## src/rtl/temp_pkg.sv

```systemverilog
// temp_pkg: shared types and constants for the temperature hub.
//   hub_state_e   - hub FSM states
//   F_MUL/F_SHIFT/F_OFF - fixed-point Celsius to Fahrenheit constants (9/5 ~= 461/256)
//   F_EXTRA_W     - headroom bits used for the Fahrenheit multiply
//   disp_width()  - width of a display temperature for a given sample width
package temp_pkg;

    typedef enum logic [1:0] {
        StIdle,
        StAccum,
        StConvert,
        StEmit
    } hub_state_e;

    localparam int unsigned F_MUL     = 461;
    localparam int unsigned F_SHIFT   = 8;
    localparam int unsigned F_OFF     = 32;
    localparam int unsigned F_EXTRA_W = 11;

    // Display values carry two extra bits so Fahrenheit fits for any Celsius input.
    function automatic int unsigned disp_width(input int unsigned data_w);
        return data_w + 2;
    endfunction

endpackage

```

## src/rtl/temp_avg_buf.sv

```systemverilog
// temp_avg_buf: per-channel boxcar averaging store.
// Holds 2^AVG_LOG2 sample slots, a write pointer, a running sum and a "seen" flag per
// channel. Single write port; avg_o is the average that results from writing data_i
// into channel ch_i, valid combinationally in the same cycle as the write.
// Ports:
//   clk, rst   - clock, asynchronous active-high reset
//   wr_en_i    - commit data_i into channel ch_i
//   ch_i       - channel index (out-of-range values fall back to channel 0)
//   data_i     - signed Celsius sample
//   seen_o     - channel ch_i has received at least one sample since reset
//   avg_o      - post-write average for channel ch_i (floor)
module temp_avg_buf
    import temp_pkg::*;
#(
    parameter int unsigned NUM_CH   = 4,
    parameter int unsigned DATA_W   = 8,
    parameter int unsigned AVG_LOG2 = 2,
    parameter int unsigned CH_W     = (NUM_CH > 1) ? $clog2(NUM_CH) : 1
) (
    input  logic                     clk,
    input  logic                     rst,
    input  logic                     wr_en_i,
    input  logic [CH_W-1:0]          ch_i,
    input  logic signed [DATA_W-1:0] data_i,
    output logic                     seen_o,
    output logic signed [DATA_W-1:0] avg_o
);

    localparam int unsigned DEPTH = 1 << AVG_LOG2;
    localparam int unsigned PTR_W = (AVG_LOG2 > 0) ? AVG_LOG2 : 1;
    localparam int unsigned SUM_W = DATA_W + AVG_LOG2;

    logic signed [DATA_W-1:0] slot_q [NUM_CH][DEPTH];
    logic [PTR_W-1:0]         wp_q   [NUM_CH];
    logic signed [SUM_W-1:0]  sum_q  [NUM_CH];
    logic [NUM_CH-1:0]        seen_q;

    logic [CH_W-1:0]          ch_idx;
    logic signed [DATA_W-1:0] oldest;
    logic signed [SUM_W-1:0]  data_ext;
    logic signed [SUM_W-1:0]  sum_d;
    logic [PTR_W-1:0]         wp_next;

    always_comb begin
        ch_idx   = (32'(ch_i) < NUM_CH) ? ch_i : '0;
        seen_o   = seen_q[ch_idx];
        // The write pointer always addresses the oldest slot of the window.
        oldest   = slot_q[ch_idx][wp_q[ch_idx]];
        data_ext = SUM_W'(data_i);
        if (seen_q[ch_idx]) begin
            sum_d = sum_q[ch_idx] + data_ext - SUM_W'(oldest);
        end else begin
            sum_d = data_ext <<< AVG_LOG2;
        end
        avg_o   = DATA_W'(sum_d >>> AVG_LOG2);
        wp_next = (AVG_LOG2 == 0) ? '0 : wp_q[ch_idx] + PTR_W'(1);
    end

    always_ff @(posedge clk or posedge rst) begin
        if (rst) begin
            for (int c = 0; c < NUM_CH; c++) begin
                for (int s = 0; s < DEPTH; s++) begin
                    slot_q[c][s] <= '0;
                end
                wp_q[c]  <= '0;
                sum_q[c] <= '0;
            end
            seen_q <= '0;
        end else if (wr_en_i) begin
            sum_q[ch_idx]  <= sum_d;
            seen_q[ch_idx] <= 1'b1;
            if (seen_q[ch_idx]) begin
                slot_q[ch_idx][wp_q[ch_idx]] <= data_i;
                wp_q[ch_idx]                 <= wp_next;
            end else begin
                // First sample primes the whole window so the average starts at the sample.
                for (int s = 0; s < DEPTH; s++) begin
                    slot_q[ch_idx][s] <= data_i;
                end
                wp_q[ch_idx] <= '0;
            end
        end
    end

endmodule

```

## src/rtl/temp_sense_hub.sv

```systemverilog
// temp_sense_hub: multi-channel temperature front end.
// Accepts channel-tagged signed Celsius samples, keeps a per-channel boxcar average and
// min/max of that average, and emits one record per accepted in-range sample in Celsius
// or Fahrenheit (chosen per sample at acceptance). FSM: IDLE -> ACCUM -> CONVERT -> EMIT.
// Optional build macro TEMP_ALARM_EN adds a per-channel over-temperature alarm with
// hysteresis (ports alarm_thresh, alarm).
// Ports:
//   clk, rst                   - clock, asynchronous active-high reset
//   sample_valid/ready/ch/data - sample input handshake
//   unit_sel                   - 0 Celsius, 1 Fahrenheit, sampled at acceptance
//   disp_valid/ready           - display record handshake
//   disp_ch/temp/min/max/unit  - display record fields
//   ch_err                     - sticky: out-of-range channel seen
module temp_sense_hub
    import temp_pkg::*;
#(
    parameter int unsigned NUM_CH   = 4,
    parameter int unsigned DATA_W   = 8,
    parameter int unsigned AVG_LOG2 = 2,
    parameter int unsigned HYST     = 2,
    localparam int unsigned CH_W    = (NUM_CH > 1) ? $clog2(NUM_CH) : 1,
    localparam int unsigned DISP_W  = disp_width(DATA_W)
) (
    input  logic                     clk,
    input  logic                     rst,
    input  logic                     sample_valid,
    output logic                     sample_ready,
    input  logic [CH_W-1:0]          sample_ch,
    input  logic [DATA_W-1:0]        sample_data,
    input  logic                     unit_sel,
    output logic                     disp_valid,
    input  logic                     disp_ready,
    output logic [CH_W-1:0]          disp_ch,
    output logic [DISP_W-1:0]        disp_temp,
    output logic [DISP_W-1:0]        disp_min,
    output logic [DISP_W-1:0]        disp_max,
    output logic                     disp_unit,
`ifdef TEMP_ALARM_EN
    input  logic [DATA_W-1:0]        alarm_thresh,
    output logic [NUM_CH-1:0]        alarm,
`endif
    output logic                     ch_err
);

    localparam int unsigned MUL_W = DATA_W + F_EXTRA_W;

    hub_state_e state_q, state_d;

    logic [CH_W-1:0]          ch_q;
    logic signed [DATA_W-1:0] data_q;
    logic                     unit_q;
    logic signed [DATA_W-1:0] avg_q;
    logic signed [DATA_W-1:0] min_q [NUM_CH];
    logic signed [DATA_W-1:0] max_q [NUM_CH];

    logic [CH_W-1:0]          disp_ch_q;
    logic [DISP_W-1:0]        disp_temp_q;
    logic [DISP_W-1:0]        disp_min_q;
    logic [DISP_W-1:0]        disp_max_q;
    logic                     disp_unit_q;
    logic                     ch_err_q;

    logic                     ch_ok;
    logic                     accept;
    logic                     buf_wr;
    logic                     buf_seen;
    logic signed [DATA_W-1:0] buf_avg;

    function automatic logic [DISP_W-1:0] to_unit(input logic signed [DATA_W-1:0] c,
                                                  input logic fahr);
        logic signed [MUL_W-1:0] c_ext;
        logic signed [MUL_W-1:0] prod;
        c_ext = MUL_W'(c);
        prod  = ((c_ext * $signed(MUL_W'(F_MUL))) >>> F_SHIFT) + $signed(MUL_W'(F_OFF));
        if (fahr) begin
            return DISP_W'(prod);
        end
        return DISP_W'(c);
    endfunction

    temp_avg_buf #(
        .NUM_CH   (NUM_CH),
        .DATA_W   (DATA_W),
        .AVG_LOG2 (AVG_LOG2),
        .CH_W     (CH_W)
    ) u_avg_buf (
        .clk     (clk),
        .rst     (rst),
        .wr_en_i (buf_wr),
        .ch_i    (ch_q),
        .data_i  (data_q),
        .seen_o  (buf_seen),
        .avg_o   (buf_avg)
    );

    always_comb begin
        state_d      = state_q;
        sample_ready = 1'b0;
        disp_valid   = 1'b0;
        buf_wr       = 1'b0;
        ch_ok        = 32'(sample_ch) < NUM_CH;
        accept       = 1'b0;
        unique case (state_q)
            StIdle: begin
                sample_ready = 1'b1;
                accept       = sample_valid;
                // Out-of-range samples are consumed here and never reach ACCUM.
                if (sample_valid && ch_ok) begin
                    state_d = StAccum;
                end
            end
            StAccum: begin
                buf_wr  = 1'b1;
                state_d = StConvert;
            end
            StConvert: begin
                state_d = StEmit;
            end
            StEmit: begin
                disp_valid = 1'b1;
                if (disp_ready) begin
                    state_d = StIdle;
                end
            end
            default: state_d = StIdle;
        endcase
    end

    always_ff @(posedge clk or posedge rst) begin
        if (rst) begin
            state_q <= StIdle;
        end else begin
            state_q <= state_d;
        end
    end

    always_ff @(posedge clk or posedge rst) begin
        if (rst) begin
            ch_q        <= '0;
            data_q      <= '0;
            unit_q      <= 1'b0;
            avg_q       <= '0;
            for (int c = 0; c < NUM_CH; c++) begin
                min_q[c] <= '0;
                max_q[c] <= '0;
            end
            disp_ch_q   <= '0;
            disp_temp_q <= '0;
            disp_min_q  <= '0;
            disp_max_q  <= '0;
            disp_unit_q <= 1'b0;
            ch_err_q    <= 1'b0;
        end else begin
            if (accept) begin
                ch_q   <= sample_ch;
                data_q <= sample_data;
                unit_q <= unit_sel;
                if (!ch_ok) begin
                    ch_err_q <= 1'b1;
                end
            end
            if (state_q == StAccum) begin
                avg_q <= buf_avg;
                if (!buf_seen) begin
                    min_q[ch_q] <= buf_avg;
                    max_q[ch_q] <= buf_avg;
                end else begin
                    if (buf_avg < min_q[ch_q]) begin
                        min_q[ch_q] <= buf_avg;
                    end
                    if (buf_avg > max_q[ch_q]) begin
                        max_q[ch_q] <= buf_avg;
                    end
                end
            end
            if (state_q == StConvert) begin
                disp_ch_q   <= ch_q;
                disp_unit_q <= unit_q;
                disp_temp_q <= to_unit(avg_q, unit_q);
                disp_min_q  <= to_unit(min_q[ch_q], unit_q);
                disp_max_q  <= to_unit(max_q[ch_q], unit_q);
            end
        end
    end

`ifdef TEMP_ALARM_EN
    logic [NUM_CH-1:0]        alarm_q;
    logic signed [DISP_W-1:0] thr_hi;
    logic signed [DISP_W-1:0] thr_lo;
    logic signed [DISP_W-1:0] avg_ext;

    // Compare at display width so thresh - HYST cannot wrap.
    always_comb begin
        thr_hi  = DISP_W'($signed(alarm_thresh));
        thr_lo  = thr_hi - $signed(DISP_W'(HYST));
        avg_ext = DISP_W'(buf_avg);
    end

    always_ff @(posedge clk or posedge rst) begin
        if (rst) begin
            alarm_q <= '0;
        end else if (state_q == StAccum) begin
            if (avg_ext > thr_hi) begin
                alarm_q[ch_q] <= 1'b1;
            end else if (avg_ext < thr_lo) begin
                alarm_q[ch_q] <= 1'b0;
            end
        end
    end

    assign alarm = alarm_q;
`else
    logic unused_hyst;
    assign unused_hyst = ^HYST;
`endif

    assign disp_ch   = disp_ch_q;
    assign disp_temp = disp_temp_q;
    assign disp_min  = disp_min_q;
    assign disp_max  = disp_max_q;
    assign disp_unit = disp_unit_q;
    assign ch_err    = ch_err_q;

endmodule
```

## config.mk

```make
export PLATFORM = asap7
export DESIGN_NAME = temp_sense_hub
export DESIGN_NICKNAME = d
export VERILOG_FILES = /design/src/rtl/temp_pkg.sv /design/src/rtl/temp_avg_buf.sv /design/src/rtl/temp_sense_hub.sv
export SDC_FILE = /design/constraint.sdc
export NUM_CORES = 1
export LEC_CHECK = 0
export BUFFER_PORTS_ARGS = -buffer_cell BUFx2_ASAP7_75t_R
export CAP_MARGIN = 20
export CORE_ASPECT_RATIO = 1.5
export CORE_MARGIN = 1
export CORE_UTILIZATION = 40
export CORNER = TC
export DETAILED_ROUTE_END_ITERATION = 10
export PLACE_DENSITY_LB_ADDON = 0.2
export SLEW_MARGIN = 20
export SYNTH_ARGS = -nofsm -noshare
export SYNTH_HDL_FRONTEND = slang
export SYNTH_SLANG_ARGS = --single-unit
```

## constraint.sdc

```tcl
# times in ps, capacitances in fF
create_clock -name clk -period 1295 [get_ports clk]
set_input_delay 0 -clock clk [delete_from_list [all_inputs] [get_ports clk]]
set_output_delay 0 -clock clk [all_outputs]
set_load 1 [all_outputs]
```

Yosys cells after proc, flatten, opt, wreduce, memory -nomap -nowiden --
Index checks and enable logic that the tools add are counted.
Operators by class: equal/unequal tests 7, multiplexer cells 71, reduce and logical (&&, ||, !) cells 7, $lt $le $gt $ge 8, bitwise gates (word level) 5, $add $sub $neg 6, $mul 3
Operators by type and width (count):
- bitwise mux 128 bit | 5
- demux 32 bit (select 2 bit) | 5
- 2-to-1 mux 32 bit | 8
- 2-to-1 mux 128 bit | 1
- 2-to-1 mux 10 bit | 10
- 2-to-1 mux 8 bit | 10
- binary-select mux 32 bit (select 2 bit) | 1
- bitwise mux 32 bit | 2
- multiplier 8 x 10 -> 18 bit, second input constant | 3
- binary-select mux 8 bit (select 2 bit) | 3
- bitwise mux 40 bit | 1
- demux 8 bit (select 2 bit) | 2
- adder 10 x 7 -> 10 bit, second input constant | 3
- 2-to-1 mux 24 bit | 1
- binary-select mux 10 bit (select 2 bit) | 1
- demux 10 bit (select 2 bit) | 1
- 2-to-1 mux 16 bit | 1
- adder 10 x 8 -> 10 bit | 1
- 2-to-1 mux 2 bit | 5
- subtractor 10 x 8 -> 10 bit | 1
- AND 8 bit | 1
- bitwise mux 8 bit | 1
- greater-than comparator 8 bit | 1
- less-than comparator 8 bit | 1
- other kinds (21) | 38
Storage, ports and cells: flip-flop bits (word level) 298, logic and storage cells 150, output and inout bits 36

Logic depth before layout (Yosys ltp) --
Gate-level depths: netlist of the first run.
depth after elaboration 13, gate-level depth with buffers 29, depth with buffers taken out 23

Hierarchy --
Synthesis of the first run repeated with hierarchy kept, for this count alone.
Second synthesis, totals: cell total of the unflattened synthesis 2337, area, all modules 313.660 sq um
By module, submodules not included:
- temp_sense_hub | instances 1, cells an instance 1226, area an instance 159.680 sq um
- temp_avg_buf | instances 1, cells an instance 1111, area an instance 153.979 sq um

Least setup slack after synthesis of the first run --
Ideal clock, no wire load.
path type register -> register, from reg ch_q[0], to reg min_q[23] in the netlist's numbering, path buffers 10, path slack 260.9 ps, data required time 1276.2 ps, arrival 1015.3 ps, library setup time 18.8 ps, stages on the path, launching flop included 30, period minus slack after synthesis 1034.1 ps, cell sequence DFFASRHQNx1 -> BUFx3 -> BUFx2 -> BUFx2 -> BUFx2 -> BUFx2 -> BUFx2 -> BUFx2 -> BUFx2 -> NAND2x1 -> OA211x2 -> OR3x1 -> AND3x1 -> AO21x1 -> FAx1 -> FAx1 -> FAx1 -> MAJx2 -> MAJx2 -> AO21x1 -> AO32x1 -> AO31x2 -> XOR2x2 -> OA21x2 -> OA211x2 -> OR3x1 -> BUFx3 -> BUFx3 -> NAND2x1 -> OA21x2
On the way: word-level cells in the longest chain between the ends 13, elaborated cells between the ends (all ways) 33
RTL lines:
- start: declaration | RTL line temp_sense_hub.sv:49 | logic [CH_W-1:0] ch_q;
- start signal: assignment | RTL line temp_sense_hub.sv:155 | ch_q <= sample_ch;
- parallel branches: the longest is 13 deep, another holds adder 10 x 8 -> 10 bit
- end signal: indexed assignment | RTL line temp_sense_hub.sv:165 | min_q[ch_q] <= buf_avg;
- end signal: indexed assignment | RTL line temp_sense_hub.sv:169 | min_q[ch_q] <= buf_avg;
- end: declaration | RTL line temp_sense_hub.sv:53 | logic signed [DATA_W-1:0] min_q [NUM_CH];
Several ways; the timed one is not identified. The select of a mux whose other input is x is not followed. A chain may end at the register's enable or synchronous reset.

Final worst setup path of the first run --
from reg ch_q[0], to reg max_q[22] in the netlist's numbering
On the way: word-level cells in the longest chain between the ends 13, elaborated cells between the ends (all ways) 33
RTL lines:
- parallel branches: the longest is 13 deep, another holds adder 10 x 8 -> 10 bit
- end signal: indexed assignment | RTL line temp_sense_hub.sv:166 | max_q[ch_q] <= buf_avg;
- end signal: indexed assignment | RTL line temp_sense_hub.sv:172 | max_q[ch_q] <= buf_avg;
- end: declaration | RTL line temp_sense_hub.sv:54 | logic signed [DATA_W-1:0] max_q [NUM_CH];
Several ways; the timed one is not identified. The select of a mux whose other input is x is not followed.

==> results of run 1 <==
## cells by family (layout without fill, tap and decap cells)
kind of cell	count (synthesis)	in the layout	synth area share, %
fa+ha+maj	74	74	4.174
other cells	2	299	0.02734
compound gates	783	783	28.73
xor+xnor	81	81	4.069
simple gates	723	723	20.36
flops	298	298	35.30
buf+inv	393	394	7.345
## what timing repair did
| action | in CTS | in global routing |
|---|---|---|
| endpoints found under the hold margin | 82 | 1 |
| hold buffers | 73 | 1 |
| setup buffers | 0 | 0 |
## layer usage
metal,routed length [µm],vias up,part of all wire [%],GRT usage [%]
M4,470,64,6.0,1.024
M2,2679,13560,34,20.85
M6,0,0,0,0
M5,98,0,1.3,1.183
M7,0,-,0,0
M1,-,8292,-,-
M3,4533,1055,58,24.52
## registers in the layout, summed over array words and instances (netlist names)
register	flops
disp_min	10
u_avg_buf.slot_q	128
avg_q	8
state_q	2
ch_q	2
disp_ch	2
u_avg_buf.seen_q	4
disp_max	10
u_avg_buf.sum_q	40
data_q	8
disp_unit	1
u_avg_buf.wp_q	8
disp_temp	10
unit_q	1
min_q	32
max_q	32
## final cells by class
class                      count  area, µm²  area share (%)
clock inverter                 5     0.7436          0.2146
tap                          256      7.465           2.154
sequential                   298      113.0           32.60
inverter                     208      9.331           2.693
tie                          299      13.08           3.774
multi-input combinational   1661      183.4           52.94
clock buffer                  27      6.590           1.902
timing repair buffer         154      12.89           3.720
## worst max-delay path by stage
| stage | from | end | slack (ps) |
|---|---|---|---|
| 6_report | ch_q[0] | max_q[22] | 204 |
| 3_5_place_dp | ch_q[0] | disp_min[8] | 218 |
| 2_1_floorplan | ch_q[0] | min_q[23] | 261 |
| 3_3_place_gp | ch_q[0] | disp_min[8] | 224 |
| 4_1_cts | ch_q[0] | max_q[22] | 214 |
| 5_1_grt | ch_q[0] | disp_max[6] | 157 |
## tightest hold or removal path: stages
cell    delay [ps]
BUFx2           15
BUFx2           17
BUFx2           17
BUFx2           17
BUFx2           20
INVx4           11
BUFx10          27
## cell usage in the layout (no fill, tap or decap), drive strengths merged, types with 7 or more instances in the layout
cell type and n:
AO22 9, MAJ 24, XOR2 20, BUF 181, NAND2 257, AND4 9
OR3 127, AOI21 68, AO21 188, AOI221 15, AO31 7, OR4 9
XNOR2 61, FA 50, AND2 111, AO211 30, AOI211 22, INV 212
OA211 127, TIEHI 298, AO32 13, AOI22 22, OR2 39, NAND3 8
AND3 94, OAI21 38, NOR2 56, AO221 13, DFFASRHQN 298, OA21 211
## per-stage QoR
stage               hold WS (ps)  setup slack [ps]  std cells  util (%)
global route               1.019             157.0       2908     43.48
floorplan                  10.67             260.9       2651         -
finish                     3.385             204.5       2908     43.48
global placement           27.51             224.1       2798     41.74
CTS                      0.05201             213.6       2903     43.34
detailed placement         27.55             218.1       2798     41.74
==> impl_metrics.csv, run 1 <==
group,metric,value,unit
synthesis,syn_inst,2354,
setup_path,cp.arrival,1158,ps
run_status,status,"finished, final reports clean",
synthesis,synthArstFlopShare,100.0,%
floorplan,core_area,796.9,µm²
sta,fin_crit_sh,84.21,%
synthesis,synthesis.area,320.0,µm²
clock_network,htreeDepth,1,
cells_and_area,drive_gt1_share,31.86,%
sta,finClkSkew,10.84,ps
setup_path,worstSetupPathType,"reg2reg",
global_route,grtUsageTotal,9.979,%
setup_path,reg2reg_to,"max_q[22]",
placed_design,routabilityCongestion,0.5704,
setup_path,crit_family,"compound AO/OA/AOI/OAI gates",
floorplan,dieArea,919.5,µm²
placed_design,hpwl,5301,µm
synthesis,yosysWarnings,1,
job,cap_viol_max_count,0,
synthesis,yosys.area.top_type,"DFFASRHQNx1",
clock_network,clk_pin_slew,18,ps
placed_design,portBuffers,49,
clock_network,clk_path_buf_depth,3,
sta,finalSetupViolations,0,
route,drt_wl_total,7782,µm
global_route,grt_overflow,0,
clock_network,cts_sinks,298,
synthesis,ys_ff_latch,298,
global_route,grt_pass1_vias,20830,
sta,layout_min_cycle_time,1091,ps
synthesis,synth-seq-area-share,35.30,%
clock_network,cts_tree,"built",
setup_path,rr_worst_depth,20,
global_route,grt_max_degree,114,
floorplan,io_pins,51,
cells_and_area,synthToLayoutAreaGrowth,8.283,%
setup_path,cpMostUsedCell,"AO21x1",
synthesis,ys_types,53,
setup_path,crit_chain,"INVx4 -> AO21x1 -> OAI21x1 -> AO21x1 -> AND3x1 -> AO21x1 -> FAx1 -> FAx1 -> FAx1 -> MAJx2 -> MAJx2 -> AO21x1 -> AND3x1 -> OA31x2 -> OA22x2 -> AO221x1 -> NAND2x1 -> OR3x1 -> OA21x2 -> OA211x2",
hold_path,hp-class,"in2async",
sta,tightest_slew,219.5,ps
setup_path,slowest_stage,"DFFASRHQNx1",
setup_path,rrSetupSlack,204,ps
sta,max_slew_margin,31.40,%
clock_network,numCtsBuffers,18,
sta,tns,0,ps
synthesis,synth_commonest_cells,"DFFASRHQNx1 (298), NAND2x1 (253), OA21x2 (211), INVx1 (200), AO21x1 (188)",
synthesis,synth_top_area_share,35.30,%
setup_path,crit_path_max_incr_delay,142,ps
route,wire_per_inst,2.676,µm
sta,slew_viol_final,0,
sta,clock.fmax,917.0,MHz
setup_path,worstSetupEndpointType,"flop",
floorplan,die_w,25.09,µm
route,drt_iter0_drc,465,
route,first_pass_iters,4,
route,vias_per_cell,7.900,
floorplan,die_h,36.64,µm
clock_network,clk_latency,93,ps
sta,grt_setup_unrepaired,"false",
setup_path,worst-path-buf-inv,1,
clock_network,cts-root-buf,"BUFx8",
route,postRouteAntennaNets,0,
synthesis,avgSynthCellArea,0.1359,µm²
sta,hold_viol,0,
setup_path,crit_fanout,55,
cells_and_area,num_antenna_cells,0,
floorplan,row_count,128,
floorplan,start_util,40.16,%
global_route,grt_pass1_wl,11850,µm
cells_and_area,final_nets,2705,
route,post-route-drc-count,0,
setup_path,startpoint_type,"flop",
placed_design,place_area,332.6,µm²
route,vias,22970,
synthesis,yosys-top-cells-area,"DFFASRHQNx1 (35%), NAND2x1 (6.9%), OA21x2 (6.7%)",
cells_and_area,finish.instance_area,346.5,µm²
setup_path,r2r-start,"ch_q[0]",
synthesis,synthFlopType,"DFFASRHQNx1",
synthesis,synth_most_common_cell,"DFFASRHQNx1",
setup_path,worst-path-stages,20,
cells_and_area,fill_cells,3964,
setup_path,cp.required,1362,ps
Power of run 1 is not shown: default switching activity piles up to over one toggle a cycle in this logic, so the estimate is an artifact.
==> run 2: changes to the inputs <==
==> constraint.sdc (replaced) <==
# times in ps, capacitances in fF
create_clock -name clk -period 1035 [get_ports clk]
set_input_delay 0 -clock clk [delete_from_list [all_inputs] [get_ports clk]]
set_output_delay 0 -clock clk [all_outputs]
set_load 1 [all_outputs]
==> run 2 against run 1 <==
  * Sequential share of layout area is essentially flat
  * Worst setup slack lost 170 ps
  * Register-to-register slack lost 170 ps
  * First-iteration DRC count grew 29%
  * Clock-buffer cell count shrank 1
  * Final area is essentially flat
  * Maximum frequency grew 9.1%
  * Via count shrank 0.47%
  * Global-route usage is essentially flat
  * Cell count grew 0.17%
  * Worst hold slack gained 0.16 ps
  * Non-clock buffer count grew 5
  * Highest routed layer unchanged
==> impl_metrics.csv, run 2 (synthesis gave the netlist of run 1 again) <==
group,metric,value,unit
run_status,status,"finished, final reports clean",
hold_path,hp-class,"in2reg",
setup_path,crit_chain,"BUFx6f -> BUFx6f -> NOR2x1 -> AO21x1 -> AND3x1 -> AO21x1 -> FAx1 -> FAx1 -> FAx1 -> MAJx2 -> MAJx2 -> AO21x1 -> AO32x1 -> AO31x2 -> XOR2x2 -> AO221x1 -> NAND2x1 -> BUFx3 -> AND3x1 -> AO21x1 -> AOI221x1",
placed_design,routabilityCongestion,0.5554,
setup_path,crit_fanout,56,
clock_network,cts-root-buf,"BUFx8",
route,route.m3.wl,4555,µm
sta,hold_viol,0,
cells_and_area,fin_util,43.50,%
job,cap_viol_max_count,0,
route,drt_iter0_drc,600,
global_route,use_m2,20.34,%
global_route,grt_max_degree,104,
cells_and_area,top_register,"u_avg_buf.slot_q",
floorplan,io_pins,51,
setup_path,slowest_stage,"NAND2x1",
clock_network,htreeDepth,1,
setup_path,worstSetupEndpointType,"flop",
route,post-route-drc-count,0,
route,dr_wl_m4,473,µm
sta,finClkSkew,11.74,ps
setup_path,crit_path_max_incr_delay,82,ps
global_route,grt_util_m3,24.62,%
sta,clock.fmax,1001,MHz
floorplan,die_h,36.64,µm
floorplan,dieArea,919.5,µm²
route,vias_per_cell,7.849,
cells_and_area,largestRegisters,"u_avg_buf.slot_q (128), u_avg_buf.sum_q (40)",
placed_design,portBuffers,49,
global_route,grt_pass1_wl,11800,µm
route,wire_per_inst,2.657,µm
route,postRouteAntennaNets,0,
cells_and_area,largest_register_ffs,128,
clock_network,cts_sinks,298,
floorplan,die_w,25.09,µm
setup_path,worstSetupPathType,"reg2reg",
clock_network,cts_tree,"built",
cells_and_area,drive_gt1_share,31.99,%
sta,max_slew_margin,35.78,%
setup_path,cp.required,1109,ps
clock_network,clk_path_buf_depth,3,
route,drt_wl_total,7741,µm
cells_and_area,num_antenna_cells,0,
setup_path,cp.arrival,1074,ps
global_route,grt_pass1_vias,20810,
sta,slew_viol_final,0,
cells_and_area,final_nets,2710,
cells_and_area,synthToLayoutAreaGrowth,8.329,%
clock_network,numCtsBuffers,18,
sta,grt_setup_unrepaired,"false",
floorplan,core_area,796.9,µm²
cells_and_area,final_cell_mix,"DFFASRHQNx1 (298), TIEHIx1 (298), NAND2x1 (253)",
sta,tightest_slew,205.5,ps
global_route,grt.busiest_layer,"M3",
floorplan,row_count,128,
global_route,grtUsageTotal,9.954,%
global_route,grt_overflow,0,
route,first_pass_iters,5,
setup_path,cpMostUsedCell,"AO21x1",
route,wirelength_m2,2586,µm
sta,fin_crit_sh,96.56,%
placed_design,hpwl,5388,µm
sta,finalSetupViolations,0,
setup_path,startpoint_type,"flop",
route,vias,22870,
sta,layout_min_cycle_time,999.4,ps
clock_network,clk_latency,93,ps
global_route,grt_use_m4,1.065,%
clock_network,clk_pin_slew,19,ps
sta,tns,0,ps
floorplan,start_util,40.16,%
==> run 2: path summary, 6_finish.rpt <==
path                                      from                    to  slack [ps]  depth (start not counted)
setup / recovery                       ch_q[0]              max_q[4]          36                         21
hold / removal                  sample_data[0]             data_q[0]           4                          6
setup reg to reg                       ch_q[0]              max_q[4]          36                         21
hold reg to reg            u_avg_buf.seen_q[0]   u_avg_buf.seen_q[0]          55                          1
max in group asynchronous                  rst  u_avg_buf.slot_q[52]         843                          8
min in group asynchronous                  rst            disp_ch[1]           8                          7
==> run 2: final cells by class <==
cell class	count	area, µm²
flip-flops and latches	298	113.0
multi-input cells	1661	183.4
tie cells	299	13.08
fillers	3953	450.2
clock inverters	6	0.8748
repair buffers	159	12.76
inverters	208	9.331
clock buffers	26	6.736
well taps	256	7.465
==> run 2: per-stage QoR <==
step / setup slack, ps / cell area (µm²) / cells / hold WS, ps
global placement: 78.27 / 333.9 / 2812 / 27.41
floorplan: 0.8762 / 333.0 / 2651 / 10.67
global route: 11.59 / 346.7 / 2913 / 1.387
finish: 35.59 / 346.7 / 2913 / 3.548
CTS: 59.63 / 346.6 / 2912 / 0.03665
detailed placement: 70.38 / 333.9 / 2812 / 27.81
==> run 2: critical path: cells and delay by family, from the launching register on <==
family          cells  cell delay, ps
fa+ha+maj           5             235
simple gates        4             174
compound gates      8             256
flops               1              73
xor+xnor            1              35
buf+inv             3             155
==> run 2: routing by layer <==
| layer | up-vias | part of all wire, % |
|---|---|---|
| M1 | 8299 | - |
| M2 | 13360 | 33 |
| M3 | 1125 | 59 |
| M4 | 82 | 6.1 |
| M5 | 0 | 1.6 |
| M6 | 0 | 0 |
| M7 | - | 0 |
==> run 2: what timing repair did <==
| item | CTS | global route |
|---|---|---|
| hold endpoints to repair | 72 | 1 |
| hold buffers | 68 | 1 |
| setup buffers | 0 | 0 |
| setup endpoints to repair | 0 | 0 |
Power of run 2 is left out for the same reason.
==> run 3: changes to the inputs <==
--- a/config.mk
+++ b/config.mk
@@ -9,7 +9,7 @@
 export CAP_MARGIN = 20
 export CORE_ASPECT_RATIO = 1.5
 export CORE_MARGIN = 1
-export CORE_UTILIZATION = 40
+export CORE_UTILIZATION = 55
 export CORNER = TC
 export DETAILED_ROUTE_END_ITERATION = 10
 export PLACE_DENSITY_LB_ADDON = 0.2
==> run 3 against run 2 <==
  * Critical path depth is the same
  * Cell count shrank 1.8%
  * Worst setup slack gained 8.3 ps
  * Worst hold slack lost 3.1 ps
  * Die area shrank 26%
  * Sequential share of layout area grew 0.23 points
  * Clock-buffer cell count shrank 3
  * Largest cell class unchanged
  * Highest routed layer unchanged
==> impl_metrics.csv, run 3 (synthesis gave the netlist of run 1 again) <==
group,metric,value,unit
run_status,status,"finished, final reports clean",
sta,layout_min_cycle_time,991.1,ps
route,vias,23240,
route,postRouteAntennaNets,0,
sta,hold_viol,0,
sta,tns,0,ps
route,post-route-drc-count,0,
sta,clock.fmax,1009,MHz
sta,tightest_slew,213.5,ps
setup_path,cp.required,1099,ps
setup_path,crit_fanout,78,
global_route,grt_pass1_wl,11400,µm
clock_network,clk_path_buf_depth,3,
clock_network,clk_pin_slew,20,ps
route,drt_wl_total,7347,µm
placed_design,routabilityCongestion,0.6094,
sta,finClkSkew,12.67,ps
clock_network,numCtsBuffers,17,
floorplan,start_util,55.32,%
route,wire_per_inst,2.567,µm
cells_and_area,synthToLayoutAreaGrowth,7.572,%
clock_network,cts-root-buf,"BUFx8",
route,first_pass_iters,5,
floorplan,io_pins,51,
cells_and_area,drive_gt1_share,31.66,%
sta,fin_crit_sh,95.75,%
global_route,grtUsageTotal,12.68,%
clock_network,cts_tree,"built",
hold_path,hp-class,"in2reg",
floorplan,die_w,21.69,µm
sta,max_slew_margin,33.28,%
clock_network,htreeDepth,1,
clock_network,cts-hold-fix-buffers,63,
setup_path,startpoint_type,"flop",
setup_path,cp.arrival,1055,ps
global_route,grt_pass1_vias,21080,
floorplan,core_area,578.5,µm²
clock_network,postCtsSetupBuffers,0,
clock_network,clk_latency,94,ps
sta,slew_viol_final,0,
floorplan,die_h,31.54,µm
cells_and_area,top_register,"u_avg_buf.slot_q",
cells_and_area,num_antenna_cells,0,
sta,finalSetupViolations,0,
setup_path,worstSetupEndpointType,"flop",
cells_and_area,largestRegisters,"u_avg_buf.slot_q (128), u_avg_buf.sum_q (40)",
route,drt_iter0_drc,695,
cells_and_area,final_cell_mix,"DFFASRHQNx1 (298), TIEHIx1 (298), NAND2x1 (253)",
floorplan,dieArea,684.3,µm²
placed_design,portBuffers,49,
cells_and_area,final_nets,2699,
cells_and_area,largest_register_ffs,128,
sta,grt_setup_unrepaired,"false",
placed_design,hpwl,5101,µm
clock_network,cts_sinks,298,
setup_path,worstSetupPathType,"reg2reg",
floorplan,row_count,109,
global_route,grt_overflow,0,
global_route,grt_max_degree,137,
clock_network,post_cts_resized,0,
route,vias_per_cell,8.119,
job,cap_viol_max_count,0,
run 3: final timing paths:
path	slack (ps)	start	depth (start not counted)	endpoint
min in group asynchronous	4	rst	7	u_avg_buf.slot_q[40]
max	44	ch_q[0]	21	max_q[21]
min reg2reg	55	u_avg_buf.wp_q[2]	1	u_avg_buf.wp_q[2]
max in group asynchronous	907	rst	8	disp_max[5]
min	0.5	sample_valid	5	data_q[2]
max reg2reg	44	ch_q[0]	21	max_q[21]
run 3: worst max-delay path, stage by stage, from the launching register on:
cell and delay, ps:
DFFASRHQNx1 74, BUFx10 49, BUFx6f 67, NOR2x1 35
AO21x1 50, AND3x1 30, AO21x1 29, FAx1 101
INVx1 29, FAx1 32, MAJx2 38, MAJx2 31
AO21x1 39, AO32x1 37, AO31x2 22, XOR2x2 38
AO221x1 49, NAND2x1 59, BUFx3 50, OR3x1 27
OAI21x1 13, AOI221x1 19
run 3: per-stage QoR:
step | util [%] | hold WS (ps) | std cells | cell area, µm² | setup WS (ps)
6_report | 59.51 | 0.4756 | 2862 | 344.2 | 43.94
5_1_grt | 59.51 | 0.1966 | 2862 | 344.2 | 18.68
4_1_cts | 59.41 | 1.114 | 2859 | 343.7 | 67.00
3_5_place_dp | 57.43 | 27.28 | 2767 | 332.2 | 72.12
3_3_place_gp | 57.43 | 26.83 | 2767 | 332.2 | 79.72
2_1_floorplan | - | 10.67 | 2651 | 333.0 | 0.8762
run 3: layer usage:
layer,GRT usage [%],vias to the layer above,routed length [µm]
M1,-,8274,-
M2,27.11,13370,2353
M3,30.47,1489,4199
M4,1.386,103,650
M5,1.860,0,144
M6,0,0,0
M7,0,-,0
run 3: area by class of cell:
type,count,area [µm²]
Multi-Input combinational cell,1661,183.4
Sequential cell,298,113.0
Tie cell,299,13.08
Tap cell,218,6.357
Timing Repair Buffer,149,12.19
Clock buffer,23,5.978
Fill cell,3078,234.2
Inverter,208,9.331
Clock inverter,6,0.8894
Power of run 3 is left out for the same reason.
